`src/rtl/bcd_pkg.sv`:
```
// Shared widths, shift count and state encoding for the BCD-to-binary converter.
package bcd_pkg;

  localparam int DIGITS    = 4;
  localparam int BCD_W     = 16;
  localparam int BIN_W     = 14;
  localparam int SHIFT_CNT = 14;

  localparam logic [3:0] LAST_SHIFT = 4'(SHIFT_CNT - 1);

  typedef enum logic [1:0] {
    ST_IDLE  = 2'd0,
    ST_SHIFT = 2'd1,
    ST_DONE  = 2'd2
  } state_e;

  // True when any BCD nibble holds a non-decimal code (A..F).
  function automatic logic digit_over(input logic [BCD_W-1:0] bcd);
    logic over;
    over = 1'b0;
    for (int i = 0; i < DIGITS; i++) begin
      if (bcd[4*i +: 4] > 4'd9) over = 1'b1;
    end
    return over;
  endfunction

endpackage

```
`src/rtl/bcd_nibble_adjust.sv`:
```
// Reverse double-dabble correction for one BCD nibble after a right shift.
module bcd_nibble_adjust (
  input  logic [3:0] nib_in,
  output logic [3:0] nib_out
);

  // A set bit 3 arrived from the next-higher decade: it weighs 5, not 8.
  assign nib_out = (nib_in >= 4'd8) ? (nib_in - 4'd3) : nib_in;

endmodule

```
`src/rtl/bcd_to_binary.sv`:
```
// Sequential reverse double-dabble: four BCD digits in, 14-bit binary out.
// Digit range checking is built only when BCD_TO_BINARY_CHECK_EN is defined.
//
// state    | meaning
// ---------+---------------------------------------------------------------
// ST_IDLE  | waiting for start; digits captured on the accepting edge
// ST_SHIFT | one shift + nibble adjust per cycle, 14 shifts in total
// ST_DONE  | result published, done high for this single cycle
module bcd_to_binary
  import bcd_pkg::*;
(
  input  logic             clk,
  input  logic             rst,
  input  logic             start,
  input  logic [3:0]       bcd3,
  input  logic [3:0]       bcd2,
  input  logic [3:0]       bcd1,
  input  logic [3:0]       bcd0,
  output logic [BIN_W-1:0] bin,
  output logic             busy,
  output logic             done,
  output logic             err
);

  state_e             state_q, state_d;
  logic [BCD_W-1:0]   bcd_q, bcd_d;
  logic [BIN_W-1:0]   work_q, work_d;
  logic [3:0]         cnt_q, cnt_d;
  logic [BIN_W-1:0]   bin_q, bin_d;
  logic               busy_q, busy_d;
  logic               done_q, done_d;

  logic [BCD_W-1:0]   bcd_sh;
  logic [BCD_W-1:0]   bcd_adj;
  logic [BIN_W-1:0]   work_sh;

  assign {bcd_sh, work_sh} = {bcd_q, work_q} >> 1;

  for (genvar g = 0; g < DIGITS; g++) begin : g_adj
    bcd_nibble_adjust u_adj (
      .nib_in  (bcd_sh[4*g +: 4]),
      .nib_out (bcd_adj[4*g +: 4])
    );
  end

`ifdef BCD_TO_BINARY_CHECK_EN
  logic flag_q, flag_d;
  logic err_q, err_d;
`endif

  always_comb begin
    state_d = state_q;
    bcd_d   = bcd_q;
    work_d  = work_q;
    cnt_d   = cnt_q;
    bin_d   = bin_q;
    busy_d  = busy_q;
    done_d  = 1'b0;
`ifdef BCD_TO_BINARY_CHECK_EN
    flag_d  = flag_q;
    err_d   = err_q;
`endif
    case (state_q)
      ST_IDLE: begin
        if (start) begin
          bcd_d   = {bcd3, bcd2, bcd1, bcd0};
          work_d  = '0;
          cnt_d   = '0;
          busy_d  = 1'b1;
          state_d = ST_SHIFT;
`ifdef BCD_TO_BINARY_CHECK_EN
          flag_d  = digit_over({bcd3, bcd2, bcd1, bcd0});
`endif
        end
      end
      ST_SHIFT: begin
        bcd_d  = bcd_adj;
        work_d = work_sh;
        cnt_d  = cnt_q + 4'd1;
        if (cnt_q == LAST_SHIFT) begin
          state_d = ST_DONE;
          done_d  = 1'b1;
`ifdef BCD_TO_BINARY_CHECK_EN
          bin_d   = flag_q ? '0 : work_sh;
          err_d   = flag_q;
`else
          bin_d   = work_sh;
`endif
        end
      end
      ST_DONE: begin
        state_d = ST_IDLE;
        busy_d  = 1'b0;
      end
      default: begin
        state_d = ST_IDLE;
        busy_d  = 1'b0;
      end
    endcase
  end

  always_ff @(posedge clk or negedge rst) begin
    if (!rst) begin
      state_q <= ST_IDLE;
      bcd_q   <= '0;
      work_q  <= '0;
      cnt_q   <= '0;
      bin_q   <= '0;
      busy_q  <= 1'b0;
      done_q  <= 1'b0;
    end else begin
      state_q <= state_d;
      bcd_q   <= bcd_d;
      work_q  <= work_d;
      cnt_q   <= cnt_d;
      bin_q   <= bin_d;
      busy_q  <= busy_d;
      done_q  <= done_d;
    end
  end

`ifdef BCD_TO_BINARY_CHECK_EN
  always_ff @(posedge clk or negedge rst) begin
    if (!rst) begin
      flag_q <= 1'b0;
      err_q  <= 1'b0;
    end else begin
      flag_q <= flag_d;
      err_q  <= err_d;
    end
  end

  assign err = err_q;
`else
  assign err = 1'b0;
`endif

  assign bin  = bin_q;
  assign busy = busy_q;
  assign done = done_q;

endmodule

```
`config.mk`:
```
export PLATFORM = ihp-sg13g2
export DESIGN_NAME = bcd_to_binary
export DESIGN_NICKNAME = d
export VERILOG_FILES = /design/src/rtl/bcd_pkg.sv /design/src/rtl/bcd_nibble_adjust.sv /design/src/rtl/bcd_to_binary.sv
export SDC_FILE = /design/constraint.sdc
export NUM_CORES = 1
export LEC_CHECK = 0
export ABC_AREA = 1
export BUFFER_PORTS_ARGS = -buffer_cell sg13g2_buf_2
export CORE_ASPECT_RATIO = 0.75
export CORE_MARGIN = 25
export CORE_UTILIZATION = 62
export CTS_BUF_LIST = sg13g2_buf_4
export CTS_CLUSTER_DIAMETER = 150
export DETAILED_ROUTE_END_ITERATION = 8
export PLACE_DENSITY_LB_ADDON = 0.15
export REMOVE_ABC_BUFFERS = 1
export SLEW_MARGIN = 0
export SYNTH_ARGS = -nofsm -noshare
export SYNTH_HDL_FRONTEND = slang
export SYNTH_HIERARCHICAL = 1
export SYNTH_SLANG_ARGS = --single-unit
```
`constraint.sdc`:
```
create_clock -name clk -period 1.97 [get_ports clk]
set_input_delay 0.0985 -clock clk [delete_from_list [all_inputs] [get_ports clk]]
set_output_delay 0.0985 -clock clk [all_outputs]
set_load 0.1 [all_outputs]
```
`ihp-sg13g2_excerpts/config.mk`:
```
# Excerpt of ihp-sg13g2/config.mk
# The design's config.mk overrides what is set with ?=.
export DONT_USE_CELLS += \
sg13g2_lgcp_1 \
sg13g2_sighold \
sg13g2_slgcp_1 \
sg13g2_dfrbp_2
export IO_PLACER_V ?= Metal2
export IO_PLACER_H ?= Metal3
export MIN_ROUTING_LAYER    ?= Metal2
export MAX_ROUTING_LAYER    ?= Metal5
```
`ihp-sg13g2_excerpts/tech.lef`:
```
# Excerpt of ihp-sg13g2/lef/sg13g2_tech.lef
LAYER Metal2
  TYPE ROUTING ;
  DIRECTION VERTICAL ;
  PITCH 0.48 ;
  WIDTH 0.20 ;
END Metal2
LAYER Metal3
  TYPE ROUTING ;
  DIRECTION HORIZONTAL ;
  PITCH 0.42 ;
  WIDTH 0.20 ;
END Metal3
LAYER Metal4
  TYPE ROUTING ;
  DIRECTION VERTICAL ;
  PITCH 0.48 ;
  WIDTH 0.20 ;
END Metal4
LAYER Metal5
  TYPE ROUTING ;
  DIRECTION HORIZONTAL ;
  PITCH 0.42 ;
  WIDTH 0.20 ;
END Metal5
# Excerpt of ihp-sg13g2/lef/sg13g2_stdcell.lef
SITE CoreSite
  CLASS CORE ;
  SIZE 0.48 BY 3.78 ;
END CoreSite
```
`ihp-sg13g2_excerpts/setRC.tcl`:
```
# Excerpt of ihp-sg13g2/setRC.tcl
# kohm/um and pF/um, for estimates until the routed wires are extracted.
set_layer_rc -layer Metal2 -resistance 2.53519E-03 -capacitance 1.69121E-04
set_layer_rc -layer Metal3 -resistance 1.54329E-03 -capacitance 1.82832E-04
set_layer_rc -layer Metal4 -resistance 6.31424E-04 -capacitance 1.66454E-04
set_layer_rc -layer Metal5 -resistance 6.84051E-04 -capacitance 8.57431E-05
set_wire_rc -signal -resistance 2.07259E-03 -capacitance 1.73072E-04
set_wire_rc -clock -resistance 2.48603E-03 -capacitance 1.44812E-04
```
`ihp-sg13g2_excerpts/cells.lib`:
```
/* An excerpt, not the whole library; the values are those that the flow read. It holds, for a
   selection of cell families, the type with the most instances after synthesis of the first run. It
   also covers part of the worst setup path after layout of the first run. Delay tables are given
   for some arcs of that path, cut to the rows and columns near its slews and loads. Where several
   tables fit an arc's edges, the slowest sets its delay; tables that set no delay on this path are
   left out. The other tables are samples, cut to their first index points. Everything else is left
   out. */
/* ihp-sg13g2/lib/sg13g2_stdcell_typ_1p20V_25C.lib */
library (sg13g2_stdcell_typ_1p20V_25C) {
  delay_model : table_lookup;
  capacitive_load_unit (1,pf);
  leakage_power_unit : "1pW";
  time_unit : "1ns";
  voltage_unit : "1V";
  nom_temperature : 25;
  nom_voltage : 1.2;
  operating_conditions (sg13g2_stdcell_typ_1p20V_25C) {
    process : 1;
    temperature : 25;
    voltage : 1.2;
  }
  lu_table_template (TIMING_DELAY_7x7ds1) {
    variable_1 : input_net_transition;
    variable_2 : total_output_net_capacitance;
  }
  power_lut_template (passive_POWER_7x1ds1) {
    variable_1 : input_transition_time;
  }
  cell (sg13g2_buf_1) {
    area : 7.2576;
    pin (X) {
      direction : "output";
      function : "A";
      timing () {
        related_pin : "A";
        timing_sense : positive_unate;
        timing_type : combinational;
        cell_rise (TIMING_DELAY_7x7ds1) {
          index_1 ("0.0186, 0.0966, 0.174, 0.3294");
          index_2 ("0.0234, 0.039");
          values ( \
            "0.115315, 0.158891", \
            "0.149228, 0.192875", \
            "0.170779, 0.214343", \
            "0.202704, 0.246186" \
          );
        }
      }
    }
    pin (A) {
      direction : "input";
      capacitance : 0.00226339;
    }
  }
  cell (sg13g2_dfrbpq_1) {
    area : 48.9888;
    cell_leakage_power : 510.516;
    pin (Q) {
      direction : "output";
      function : "IQ";
      timing () {
        related_pin : "CLK";
        timing_sense : non_unate;
        timing_type : rising_edge;
        cell_rise (TIMING_DELAY_7x7ds1) {
          index_1 ("0.0186, 0.0966");
          index_2 ("0.001, 0.0234, 0.039");
          values ( \
            "0.156312, 0.221556, 0.264872", \
            "0.193883, 0.259702, 0.303134" \
          );
        }
      }
    }
    pin (CLK) {
      direction : "input";
      capacitance : 0.00276968;
      internal_power () {
        rise_power (passive_POWER_7x1ds1) {
          index_1 ("0.0186, 0.0966");
          values ( \
            "0.0110468, 0.0106605" \
          );
        }
      }
    }
    pin (D) {
      direction : "input";
      capacitance : 0.00141962;
    }
    pin (RESET_B) {
      direction : "input";
      capacitance : 0.00508666;
    }
    ff (IQ,IQN) {
      clear : "RESET_B'";
      clocked_on : "CLK";
      next_state : "D";
    }
  }
  cell (sg13g2_inv_1) {
    area : 5.4432;
    cell_leakage_power : 63.0032;
    pin (Y) {
      direction : "output";
      function : "!(A)";
      timing () {
        related_pin : "A";
        timing_sense : negative_unate;
        timing_type : combinational;
        cell_fall (TIMING_DELAY_7x7ds1) {
          index_1 ("0.0186, 0.0966");
          index_2 ("0.001, 0.0234");
          values ( \
            "0.0198838, 0.0721482", \
            "0.0396842, 0.11785" \
          );
        }
      }
    }
    pin (A) {
      direction : "input";
      capacitance : 0.00286745;
    }
  }
  cell (sg13g2_nand2_1) {
    area : 7.2576;
    cell_leakage_power : 81.2456;
    pin (Y) {
      direction : "output";
      function : "!(A*B)";
      timing () {
        related_pin : "A";
        timing_sense : negative_unate;
        timing_type : combinational;
        cell_fall (TIMING_DELAY_7x7ds1) {
          index_1 ("0.0186, 0.0966, 0.174");
          index_2 ("0.001, 0.0234");
          values ( \
            "0.0301493, 0.124142", \
            "0.0529312, 0.165599", \
            "0.0657727, 0.201198" \
          );
        }
      }
    }
    pin (A) {
      direction : "input";
      capacitance : 0.00288593;
    }
    pin (B) {
      direction : "input";
      capacitance : 0.00297812;
    }
  }
  cell (sg13g2_o21ai_1) {
    area : 9.072;
    pin (Y) {
      direction : "output";
      function : "!((A1+A2)*B1)";
      timing () {
        related_pin : "B1";
        timing_sense : negative_unate;
        timing_type : combinational;
        when : "(!A1 * A2)";
        cell_rise (TIMING_DELAY_7x7ds1) {
          index_1 ("0.0186, 0.0966");
          index_2 ("0.001, 0.0234");
          values ( \
            "0.0262113, 0.103863", \
            "0.049992, 0.147256" \
          );
        }
      }
    }
    pin (A1) {
      direction : "input";
      capacitance : 0.00337155;
    }
    pin (A2) {
      direction : "input";
      capacitance : 0.0033406;
    }
    pin (B1) {
      direction : "input";
      capacitance : 0.00320963;
    }
  }
}
```
# Word level (Yosys, flattened, before mapping)
# Index checks and enable logic that the tools add are counted.
# Widths: inputs -> output; s select.
# word_totals
regBits	52
input_bits	19
output_inout_bits	17
elab_cells	44
# classes
addsub	5
order_cmp	4
eq_ne	4
n_mux	17
n_bitwise	1
reduce_logical	6
# ops
operator	n
$pmux 16 s2	1
$pmux 14 s2	1
$mux 4	5
$mux 16	1
$mux 14	1
$ge 4x4->1 const B	3
$sub 4x2->4 const B	3
$pmux 4 s2	1
$reduce_and 2->1	4
$add 4x1->4 const B	1
$eq 4x4->1 const B	1
$ge 3x4->1 const B	1
$mux 2	2
$ne 2x2->1 const B	2
$pmux 2 s2	1
$sub 3x2->4 const B	1
$mux 1	3
$eq 2x1->1 const B	1
$logic_not 2->1	1
$pmux 1 s2	1
$reduce_bool 2->1	1
$not 1->1	1

# Depth between registers and ports, before layout
# Gate-level depths: netlist of the first run.
# logic_depth
word_depth	3
mapped_depth	8
mapped_depth_nobuf	8

# By module
# The synthesis of the first run kept the hierarchy.
# by_module_without_submodules
mod	instances	cells_per_inst	area_per_inst_um2	seq_area_each_um2
bcd_to_binary	1	272	4222.1	2498.4
bcd_nibble_adjust	4	11	105.2	0.0

# Least setup slack after synthesis of the first run
# No wires, ideal clock.
# synth_timing
kind	register -> register
start	register cnt_q[1]
end	register bin_q[10], in the netlist bin[10]
setup_time_ns	0.122
arrival_ns	0.664
required_time_ns	1.848
slack_ns	1.184
path_stages_with_launch	7
path_buffers	1
synth_period_minus_slack_ns	0.786
path_cell_list	dfrbpq_1 -> nand2b_1 -> nor2_2 -> nand2_2 -> buf_4 -> nand2_1 -> nand2_1
# synth_between
elab_chain_cells	2
# synth_lines
item	line_no	text
start, declared	bcd_to_binary.sv:28	logic [3:0] cnt_q, cnt_d;
start signal, assigned	bcd_to_binary.sv:115	cnt_q <= cnt_d;
$eq 4x4->1	bcd_to_binary.sv:80	if (cnt_q == LAST_SHIFT) begin
$reduce_and 2->1 (no line)	-	
end signal, assigned	bcd_to_binary.sv:116	bin_q <= bin_d;
end, declared	bcd_to_binary.sv:29	logic [BIN_W-1:0] bin_q, bin_d;
# No other way between the ends.
# A chain may end at the register's enable or synchronous reset.

# Worst setup path after layout of the first run
# layout_timing
start	register state_q[1]
end	register bcd_q[5]
# layout_between
elab_chain_cells	3
word_cells_on_any_way	6
cone_classes	eq/ne: 2; mux: 1; reduce/logical: 3
# layout_lines
item	line_no	text
start, declared	bcd_to_binary.sv:25	state_e state_q, state_d;
start signal, assigned	bcd_to_binary.sv:112	state_q <= state_d;
$eq 2x1->1 / $logic_not 2->1 (equally long branches)	bcd_to_binary.sv:63	case (state_q)
$reduce_bool 2->1 (no line) / $ne 2x2->1 (equally long branches)	-	
$reduce_and 2->1 (no line)	-	
end signal, assigned	bcd_to_binary.sv:105	bcd_q <= '0;
end signal, assigned	bcd_to_binary.sv:113	bcd_q <= bcd_d;
end, declared	bcd_to_binary.sv:26	logic [BCD_W-1:0] bcd_q, bcd_d;
# Parallel ways exist; a longest one is shown, timed or not.

# Use of the excerpt's cells after synthesis of the first run
# synth_cell_usage
cell	n	area_um2
nand2_1	118	856.4
dfrbpq_1	51	2498.4
inv_1	42	228.6
o21ai_1	34	308.4
buf_1	2	14.5
types not in the excerpt (14)	69	736.6
all cells	316	4643.0

# Cell delays on the worst setup path of the routed design of the first run
# With extracted wires. A load is pins plus wire; the timer also models wire resistance, so a delay can differ from the table's value at that load.
# layout_launch
kind	register -> register
launch_clk_at_ns	0.2234
# layout_arcs
cell	pins	edge_in_out	wire_delay_in_ns	input_transition_ns	fanout	load_pF	cell_delay_ns	out_arrival_ns
dfrbpq_1	CLK to Q	rise to rise	0.0000	0.0473	2	0.0091	0.1937	0.4171
inv_1	A to Y	rise to fall	0.0001	0.0466	3	0.0135	0.0613	0.4785
nand2_1	A to Y	fall to rise	0.0001	0.0518	8	0.0310	0.1263	0.6050
buf_1	A to X	rise to rise	0.0001	0.1370	8	0.0305	0.1802	0.7852
buf_1	A to X	rise to rise	0.0002	0.1304	8	0.0293	0.1750	0.9604
buf_1	A to X	rise to rise	0.0003	0.1257	8	0.0341	0.1869	1.1476
nand2_1	A to Y	rise to fall	0.0004	0.1447	1	0.0047	0.0819	1.2300
o21ai_1	B1 to Y	fall to rise	0.0000	0.0592	1	0.0035	0.0485	1.2784
nand2_1	A to Y	rise to fall	0.0000	0.0823	1	0.0044	0.0652	1.3437
nand2_1	A to Y	fall to rise	0.0000	0.0534	1	0.0020	0.0352	1.3789
# layout_path_end
arrival_ns	1.3790
required_time_ns	2.0802
slack_ns	0.7013

==> impl_metrics.json, run 1 <==
{
  "synth.distinct_cells": 19,
  "drv_fanout": 0,
  "peakVddDrop_mv": 4.67,
  "fin_worst_skew_ns": 0.00492,
  "min_path_type": "input port to async pin",
  "grt_pass1_vias": 2072,
  "tightest_slew_ns": 0.326,
  "cts_root_buf": "buf_4",
  "die-area_um2": 18700,
  "cp_num_buf_inv": 4,
  "taps": 0,
  "layout_setup_ws_ns": 0.701,
  "wl_metal2_um": 3890,
  "fmax_mhz": 788,
  "die_h_um": 125,
  "synth.area.top_cells": "dfrbpq_1, nand2_1, o21ai_1, inv_1, nand3_1",
  "cp_slowest_cell": "dfrbpq_1",
  "htreeDepth": 3,
  "drt_iter0_drc": 104,
  "detail_route.wl_per_cell_um": 18.9,
  "start_util_pct": 65.1,
  "end_kind": "register",
  "nNetsFinal": 396,
  "clockBufferDepth": 2,
  "cts-buffers-inserted": 9,
  "io_pins": 36,
  "hold_viol": 0,
  "design_area_um2": 5160,
  "crit_family": "buffers and inverters",
  "clkTransAtPathRegs_ns": 0.05,
  "route.detailed.drc": 0,
  "drt_first_pass_iters": 4,
  "synth_top_area_share_pct": 53.8,
  "synth_top_area_cell": "dfrbpq_1",
  "rows": 19,
  "vias": 1999,
  "placed_cell_area_um2": 5000,
  "drive_above_1_share_pct": 15.0,
  "cts_tree": "built",
  "yosys_warnings": 7,
  "cts_hold_buf": 0,
  "grt_setup_unrepaired": "no",
  "tns_ns": 0,
  "max-cap-violations": 0,
  "die_x_um": 150,
  "period_minus_slack_ns": 1.27,
  "wl_metal4_um": 81,
  "arrival_ns": 1.38,
  "grt_pass1_wl_um": 11900,
  "synthTopCellsByCount": "nand2_1, dfrbpq_1, inv_1",
  "setup_viol": 0,
  "cp_cell_sequence": "inv_1 > nand2_1 > buf_1 > buf_1 > buf_1 > nand2_1 > o21ai_1 > nand2_1 > nand2_1",
  "via_per_inst": 5.26,
  "cts_resized": 0,
  "relSlewSlack_pct": 87.0,
  "core_um2": 7140,
  "crit_fanout": 8,
  "cts_setup_buffers": 0,
  "ys_ff_latch": 51,
  "critPathKind": "register to register",
  "grt_usage_pct": 5.45,
  "cp-start-kind": "register",
  "gp_congestion": 0.503,
  "seq_area_frac_synth_pct": 53.8,
  "post-route-period-util_pct": 64.4,
  "wl_metal3_um": 3230,
  "clk_latency_ns": 0.23,
  "cts.sinks": 51,
  "utilization_pct": 72.3,
  "p_leak_nw": 150,
  "max_stage_delay_ns": 0.19,
  "synth_area_per_cell_um2": 14.7,
  "crit_top_cell": "nand2_1",
  "power_density_nw_per_um2": 841,
  "yosysMostFrequentCell": "nand2_1",
  "synth_cells": 316,
  "dp_slack_ns": 0.719,
  "cp.required_ns": 2.08,
  "portBuffers": 34,
  "grt-ovfl-total": 0,
  "antenna_found_initial": 0,
  "finalWirelength_um": 7200,
  "dp_hpwl_um": 5630,
  "syn2layout_area_growth_pct": 11.1,
  "synth_ff_type": "dfrbpq_1",
  "antenna_cells": 0,
  "ant_nets": 0,
  "outcome": "complete, no violations",
  "grt_max_degree": 9,
  "syn_area_um2": 4640,
  "finalMaxSlewViolations": 0,
  "top_layer": "Metal4"
}
==> final cells by class <==
type                    instances  area [µm²]
flip-flops and latches         51        2500
fillers                       338        1980
multi-input cells             207        1730
repair buffers                 60         497
inverters                      42         229
clock buffers                   9         131
tie cells                       6        43.5
clock inverters                 5        27.2
==> path summary, 6_finish.rpt <==
path,end,cells past startpoint,slack (ns),startpoint
setup / recovery,bcd_q[5]$_DFFE_PN0P_,9,0.70,state_q[1]$_DFFE_PN0P_
hold / removal,work_q[4]$_DFFE_PN0P_,1,0.1,rst
setup reg to reg,bcd_q[5]$_DFFE_PN0P_,9,0.70,state_q[1]$_DFFE_PN0P_
hold reg to reg,bin[2]$_DFFE_PN0P_,2,0.29,bin[2]$_DFFE_PN0P_
max in group asynchronous,bcd_q[5]$_DFFE_PN0P_,3,1.32,rst
min in group clk,bcd_q[3]$_DFFE_PN0P_,5,0.11,bcd0[3]
==> state kept, by name (all words and copies together), names as in the netlist <==
signal / count
bcd_q: 16
bin: 14
state_q: 2
busy: 1
work_q: 13
done: 1
cnt_q: 4
==> metal layers <==
layer,global-route usage [%],up-vias
Metal2,12.9,845
Metal5,0,-
Metal1,-,1129
Metal3,9.25,25
Metal4,0,0
==> kinds of logic (layout without fill, tap and decap cells) <==
group                  after synthesis  after routing  synth area share, %
XOR/XNOR                             8              8                 2.50
flip-flops                          51             51                 53.8
other                                1              6                0.156
AND/OR/NAND/NOR                    159            159                 27.0
buffers and inverters               57            116                 8.68
AO/OA/AOI/OAI                       40             40                 7.82
==> where the power goes <==
part           internal (mW)  switching [mW]  total (mW)
Clock                  0.176           0.214       0.390
Sequential              2.07           0.228        2.30
Combinational          0.487            1.16        1.65
==> stage by stage <==
stage | power (mW) | hold WS (ns) | std cells
CTS | 4.36 | 0.0967 | 380
global placement | 3.94 | 0.275 | 366
global route | 4.61 | 0.0830 | 380
floorplan | 3.55 | 0.196 | 306
detailed placement | 3.97 | 0.278 | 366
finish | 4.34 | 0.0966 | 380
==> cell usage in the layout, fill, tap and decap left out, types with 6 or more instances in the layout <==
cell type and count:
nand3_1 19, a21oi_1 6, nand2_2 13, inv_1 47, buf_4 9, buf_1 26
nand2_1 118, o21ai_1 34, dfrbpq_1 51, buf_2 34, tielo 6
No activity file was read; power rests on OpenSTA's default activity.
==> run 2: changes to the inputs <==
Settings changed: CORE_UTILIZATION 62 to 59.
Clock period 1.97 ns to 1.33 ns, I/O delays scaled along.
==> run 2 against run 1 <==
Clock skew rose by 0.0018 ns. Highest routed layer unchanged. Setup slack got worse by 0.43 ns. Critical path type unchanged. Die area rose by 3.2%. Cell count rose by 0.53%. Total power rose by 49%. Sequential power rose by 48%. Non-clock buffer count rose by 2. Global-route usage rose by 0.16 points.
==> impl_metrics.json, run 2 (synthesis results as in run 1) <==
{
  "drt_iter0_drc": 62,
  "clk_latency_ns": 0.23,
  "route.detailed.drc": 0,
  "die_x_um": 152,
  "dp_slack_ns": 0.287,
  "crit_top_cell": "nand2_1",
  "start_util_pct": 63.5,
  "metal2_usage_pct": 14.0,
  "detail_route.wl_per_cell_um": 20.2,
  "power.internal_mw": 4.05,
  "p_leak_nw": 155,
  "cts.sinks": 51,
  "ant_nets": 0,
  "p_clk_share_pct": 9.0,
  "clockBufferDepth": 2,
  "portBuffers": 34,
  "rows": 19,
  "grt_usage_pct": 5.61,
  "grt_use_metal3_pct": 9.07,
  "core_um2": 7310,
  "vias": 2019,
  "crit_family": "buffers and inverters",
  "finalMaxSlewViolations": 0,
  "post-route-period-util_pct": 79.5,
  "layout_setup_ws_ns": 0.272,
  "htreeDepth": 3,
  "crit_fanout": 8,
  "antenna_found_initial": 0,
  "via_per_inst": 5.29,
  "dp_cells": 368,
  "fin_worst_skew_ns": 0.00672,
  "finalWirelength_um": 7720,
  "cts-buffers-inserted": 9,
  "hold_viol": 0,
  "cp.required_ns": 1.44,
  "min_path_type": "input port to async pin",
  "cts_hold_buf": 0,
  "syn2layout_area_growth_pct": 11.6,
  "drt_first_pass_iters": 4,
  "pwr-share-comb_pct": 38.3,
  "cts_resized": 0,
  "end_kind": "register",
  "grt_pass1_vias": 2063,
  "setup_viol": 0,
  "drive_above_1_share_pct": 15.7,
  "taps": 0,
  "cp-start-kind": "register",
  "dp_hpwl_um": 6150,
  "final_cell_mix": "nand2_1, dfrbpq_1, inv_1",
  "max_stage_delay_ns": 0.20,
  "gr-usage-metal4_pct": 0,
  "grt_setup_unrepaired": "no",
  "grt-ovfl-total": 0,
  "arrival_ns": 1.17,
  "top_register": "bcd_q",
  "pwr-share-seq_pct": 52.7,
  "critPathKind": "register to register",
  "cts_setup_buffers": 0,
  "power_density_nw_per_um2": 1250,
  "outcome": "complete, no violations",
  "grt_max_degree": 9,
  "mostFrequentLayoutCell": "nand2_1",
  "drv_fanout": 0,
  "period_minus_slack_ns": 1.06,
  "busiest_layer": "Metal2",
  "largest_reg_flops": 16,
  "swShare_pct": 37.2,
  "io_pins": 36,
  "max-cap-violations": 0,
  "gp_congestion": 0.465,
  "grt_pass1_wl_um": 12700,
  "antenna_cells": 0,
  "instances_no_fill": 382,
  "nNetsFinal": 398,
  "tightest_slew_ns": 0.238,
  "cp_cell_sequence": "inv_1 > nand2_1 > inv_1 > nand2_2 > buf_1 > nand2_1 > nand2_1",
  "clkTransAtPathRegs_ns": 0.05,
  "cp_slowest_cell": "dfrbpq_1",
  "p_switching_mw": 2.41,
  "fmax_mhz": 945,
  "die_h_um": 127,
  "die-area_um2": 19300,
  "cp_num_buf_inv": 3,
  "cts_tree": "built",
  "peakVddDrop_mv": 18.3,
  "relSlewSlack_pct": 90.5,
  "cts_root_buf": "buf_4"
}
run 2: final timing paths:
check	slack, ns	to	start	depth (start not counted)
max in group asynchronous	0.81	bcd_q[11]$_DFFE_PN0P_	rst	3
worst max register to register	0.27	bin[4]$_DFFE_PN0P_	state_q[1]$_DFFE_PN0P_	7
worst min-delay path	0.07	state_q[1]$_DFFE_PN0P_	rst	1
min in group clk	0.07	busy$_DFFE_PN0P_	start	3
worst max-delay path	0.27	bin[4]$_DFFE_PN0P_	state_q[1]$_DFFE_PN0P_	7
worst min register to register	0.29	bin[5]$_DFFE_PN0P_	bin[5]$_DFFE_PN0P_	2
run 2: power by group through the flow:
stage,Combinational [mW],Sequential (mW),Clock (mW)
finish,2.47,3.40,0.585
global route,2.74,3.47,0.643
CTS,2.49,3.41,0.594
detailed placement,2.47,3.44,0
global placement,2.43,3.42,0
floorplan,1.14,4.12,0
run 2: cell type report:
cell class / count / area (µm²)
Timing Repair Buffer: 62 / 517
Tie cell: 6 / 43.5
Sequential cell: 51 / 2500
Clock buffer: 9 / 131
Fill cell: 364 / 2130
Clock inverter: 5 / 27.2
Multi-Input combinational cell: 207 / 1730
Inverter: 42 / 229
run 2: per-layer routing:
layer | wire (µm) | vias to the layer above
Metal5 | 0 | -
Metal4 | 79 | 0
Metal3 | 3450 | 22
Metal2 | 4190 | 857
Metal1 | - | 1140
run 2: per-stage QoR:
stage          instance area [µm²]  power, mW  utilization (%)  hold slack [ns]  TNS (ns)
4_1_cts                       5180       6.49             70.9           0.0633         0
5_1_grt                       5180       6.86             70.9           0.0617         0
6_report                      5180       6.46             70.9           0.0689         0
2_1_floorplan                 4510       5.26                -            0.164    -13.56
3_3_place_gp                  5020       5.85             68.7            0.277         0
3_5_place_dp                  5020       5.91             68.7            0.277         0
==> run 3: changes to the inputs <==
Clock period 1.33 ns to 1.1 ns, I/O delays scaled along.
==> run 3 against run 2 <==
Setup slack got worse by 0.11 ns. Critical path type unchanged. Worst hold slack lost 0.016 ns. Sequential cell count stayed put. Wire length shrank 0.28%. Die area stayed put.
==> impl_metrics.json, run 3 (synthesis results as in run 1) <==
{
  "outcome": "complete, no violations",
  "critPathKind": "register to register",
  "utilization_pct": 71.3,
  "relSlewSlack_pct": 91.2,
  "rows": 19,
  "cts_root_buf": "buf_4",
  "clkTransAtPathRegs_ns": 0.05,
  "grt_max_degree": 9,
  "power.internal_mw": 4.95,
  "syn2layout_area_growth_pct": 12.2,
  "grt_pass1_vias": 2133,
  "fmax_mhz": 1070,
  "htreeDepth": 3,
  "grt_usage_pct": 5.58,
  "antenna_found_initial": 0,
  "clockBufferDepth": 2,
  "mostFrequentLayoutCell": "nand2_1",
  "nNetsFinal": 400,
  "cp-start-kind": "register",
  "via_per_inst": 5.44,
  "pwr-share-comb_pct": 38.7,
  "grt-ovfl-total": 0,
  "gp_congestion": 0.463,
  "swShare_pct": 37.2,
  "cts_tree": "built",
  "fin_worst_skew_ns": 0.00632,
  "drt_first_pass_iters": 4,
  "cts.sinks": 51,
  "tightest_slew_ns": 0.221,
  "min_path_type": "input port to async pin",
  "dp_hpwl_um": 6090,
  "r2r_start": "state_q[1]$_DFFE_PN0P_",
  "die_h_um": 127,
  "cts_resized": 0,
  "post-route-period-util_pct": 85.3,
  "cts_hold_buf": 0,
  "ant_nets": 0,
  "die-area_um2": 19300,
  "drive_above_1_share_pct": 15.9,
  "cts-buffers-inserted": 9,
  "io_pins": 36,
  "max-cap-violations": 0,
  "route.detailed.drc": 0,
  "rrSetupSlack_ns": 0.16,
  "grt_pass1_wl_um": 12500,
  "cts_setup_buffers": 0,
  "period_minus_slack_ns": 0.938,
  "p_leak_nw": 156,
  "worstRegToRegCells": 6,
  "r2r_end": "work_q[8]$_DFFE_PN0P_",
  "peakVddDrop_mv": 11.2,
  "detail_route.wl_per_cell_um": 20.0,
  "top_register": "bcd_q",
  "grt_setup_unrepaired": "no",
  "drv_fanout": 0,
  "core_um2": 7310,
  "endpoint": "work_q[8]$_DFFE_PN0P_",
  "clk_latency_ns": 0.23,
  "finalWirelength_um": 7700,
  "hold_viol": 0,
  "worstSetupStartpoint": "state_q[1]$_DFFE_PN0P_",
  "cp.required_ns": 1.20,
  "power_density_nw_per_um2": 1510,
  "p_clk_share_pct": 9.0,
  "taps": 0,
  "setup_viol": 0,
  "hold_slack_ns": 0.0532,
  "vias": 2090,
  "p_switching_mw": 2.93,
  "portBuffers": 34,
  "antenna_cells": 0,
  "drt_iter0_drc": 80,
  "die_x_um": 152,
  "final_cell_mix": "nand2_1, dfrbpq_1, inv_1",
  "arrival_ns": 1.03,
  "crit_fanout": 8,
  "pwr-share-seq_pct": 52.3,
  "largest_reg_flops": 16,
  "finalMaxSlewViolations": 0,
  "end_kind": "register",
  "start_util_pct": 63.5
}
[run 3: worst min path at each step]
stage                                end  depth (start not counted)               start  slack (ns)
finish              cnt_q[3]$_DFFE_PN0P_                          1                 rst        0.05
floorplan           bcd_q[0]$_DFFE_PN0P_                          0                 rst        0.15
global placement      bin[1]$_DFFE_PN0P_                          2  bin[1]$_DFFE_PN0P_        0.27
CTS                     busy$_DFFE_PN0P_                          1                 rst        0.05
global route            busy$_DFFE_PN0P_                          1                 rst        0.04
detailed placement  cnt_q[3]$_DFFE_PN0P_                          1                 rst        0.28
[run 3: worst max-delay path: stages, from the launching register on]
cell,delay [ns]
dfrbpq_1,0.20
inv_1,0.05
o21ai_1,0.05
buf_1,0.14
buf_1,0.20
nand2_1,0.11
o21ai_1,0.06
[run 3: final cells by class]
cell class	instances	area (µm²)
clock buffers	9	131
clock inverters	5	27.2
fillers	355	2100
inverters	42	229
multi-input cells	207	1730
flip-flops and latches	51	2500
tie cells	6	43.5
repair buffers	64	548
[run 3: power by group through the flow]
stage	clock, mW	sequential [mW]	combinational [mW]
after global placement	0	4.14	2.99
after detailed placement	0	4.16	3.05
after floorplan	0	4.98	1.38
after global routing	0.787	4.19	3.37
after CTS	0.720	4.12	3.07
final	0.709	4.12	3.05
[run 3: through the flow]
step | instances | power, mW | cell area (µm²) | setup WS (ns) | TNS [ns]
6_report | 384 | 7.88 | 5210 | 0.162 | 0
5_1_grt | 384 | 8.35 | 5210 | 0.0495 | 0
4_1_cts | 384 | 7.91 | 5210 | 0.158 | 0
3_5_place_dp | 370 | 7.21 | 5050 | 0.178 | 0
3_3_place_gp | 370 | 7.13 | 5050 | 0.221 | 0
2_1_floorplan | 306 | 6.36 | 4510 | -0.769 | -23.29
[run 3: per-layer routing]
metal	wire length (µm)	global-route usage, %	vias up
Metal1	-	-	1137
Metal2	4080	13.6	907
Metal3	3430	9.28	44
Metal4	183	0	2
Metal5	4	0	-
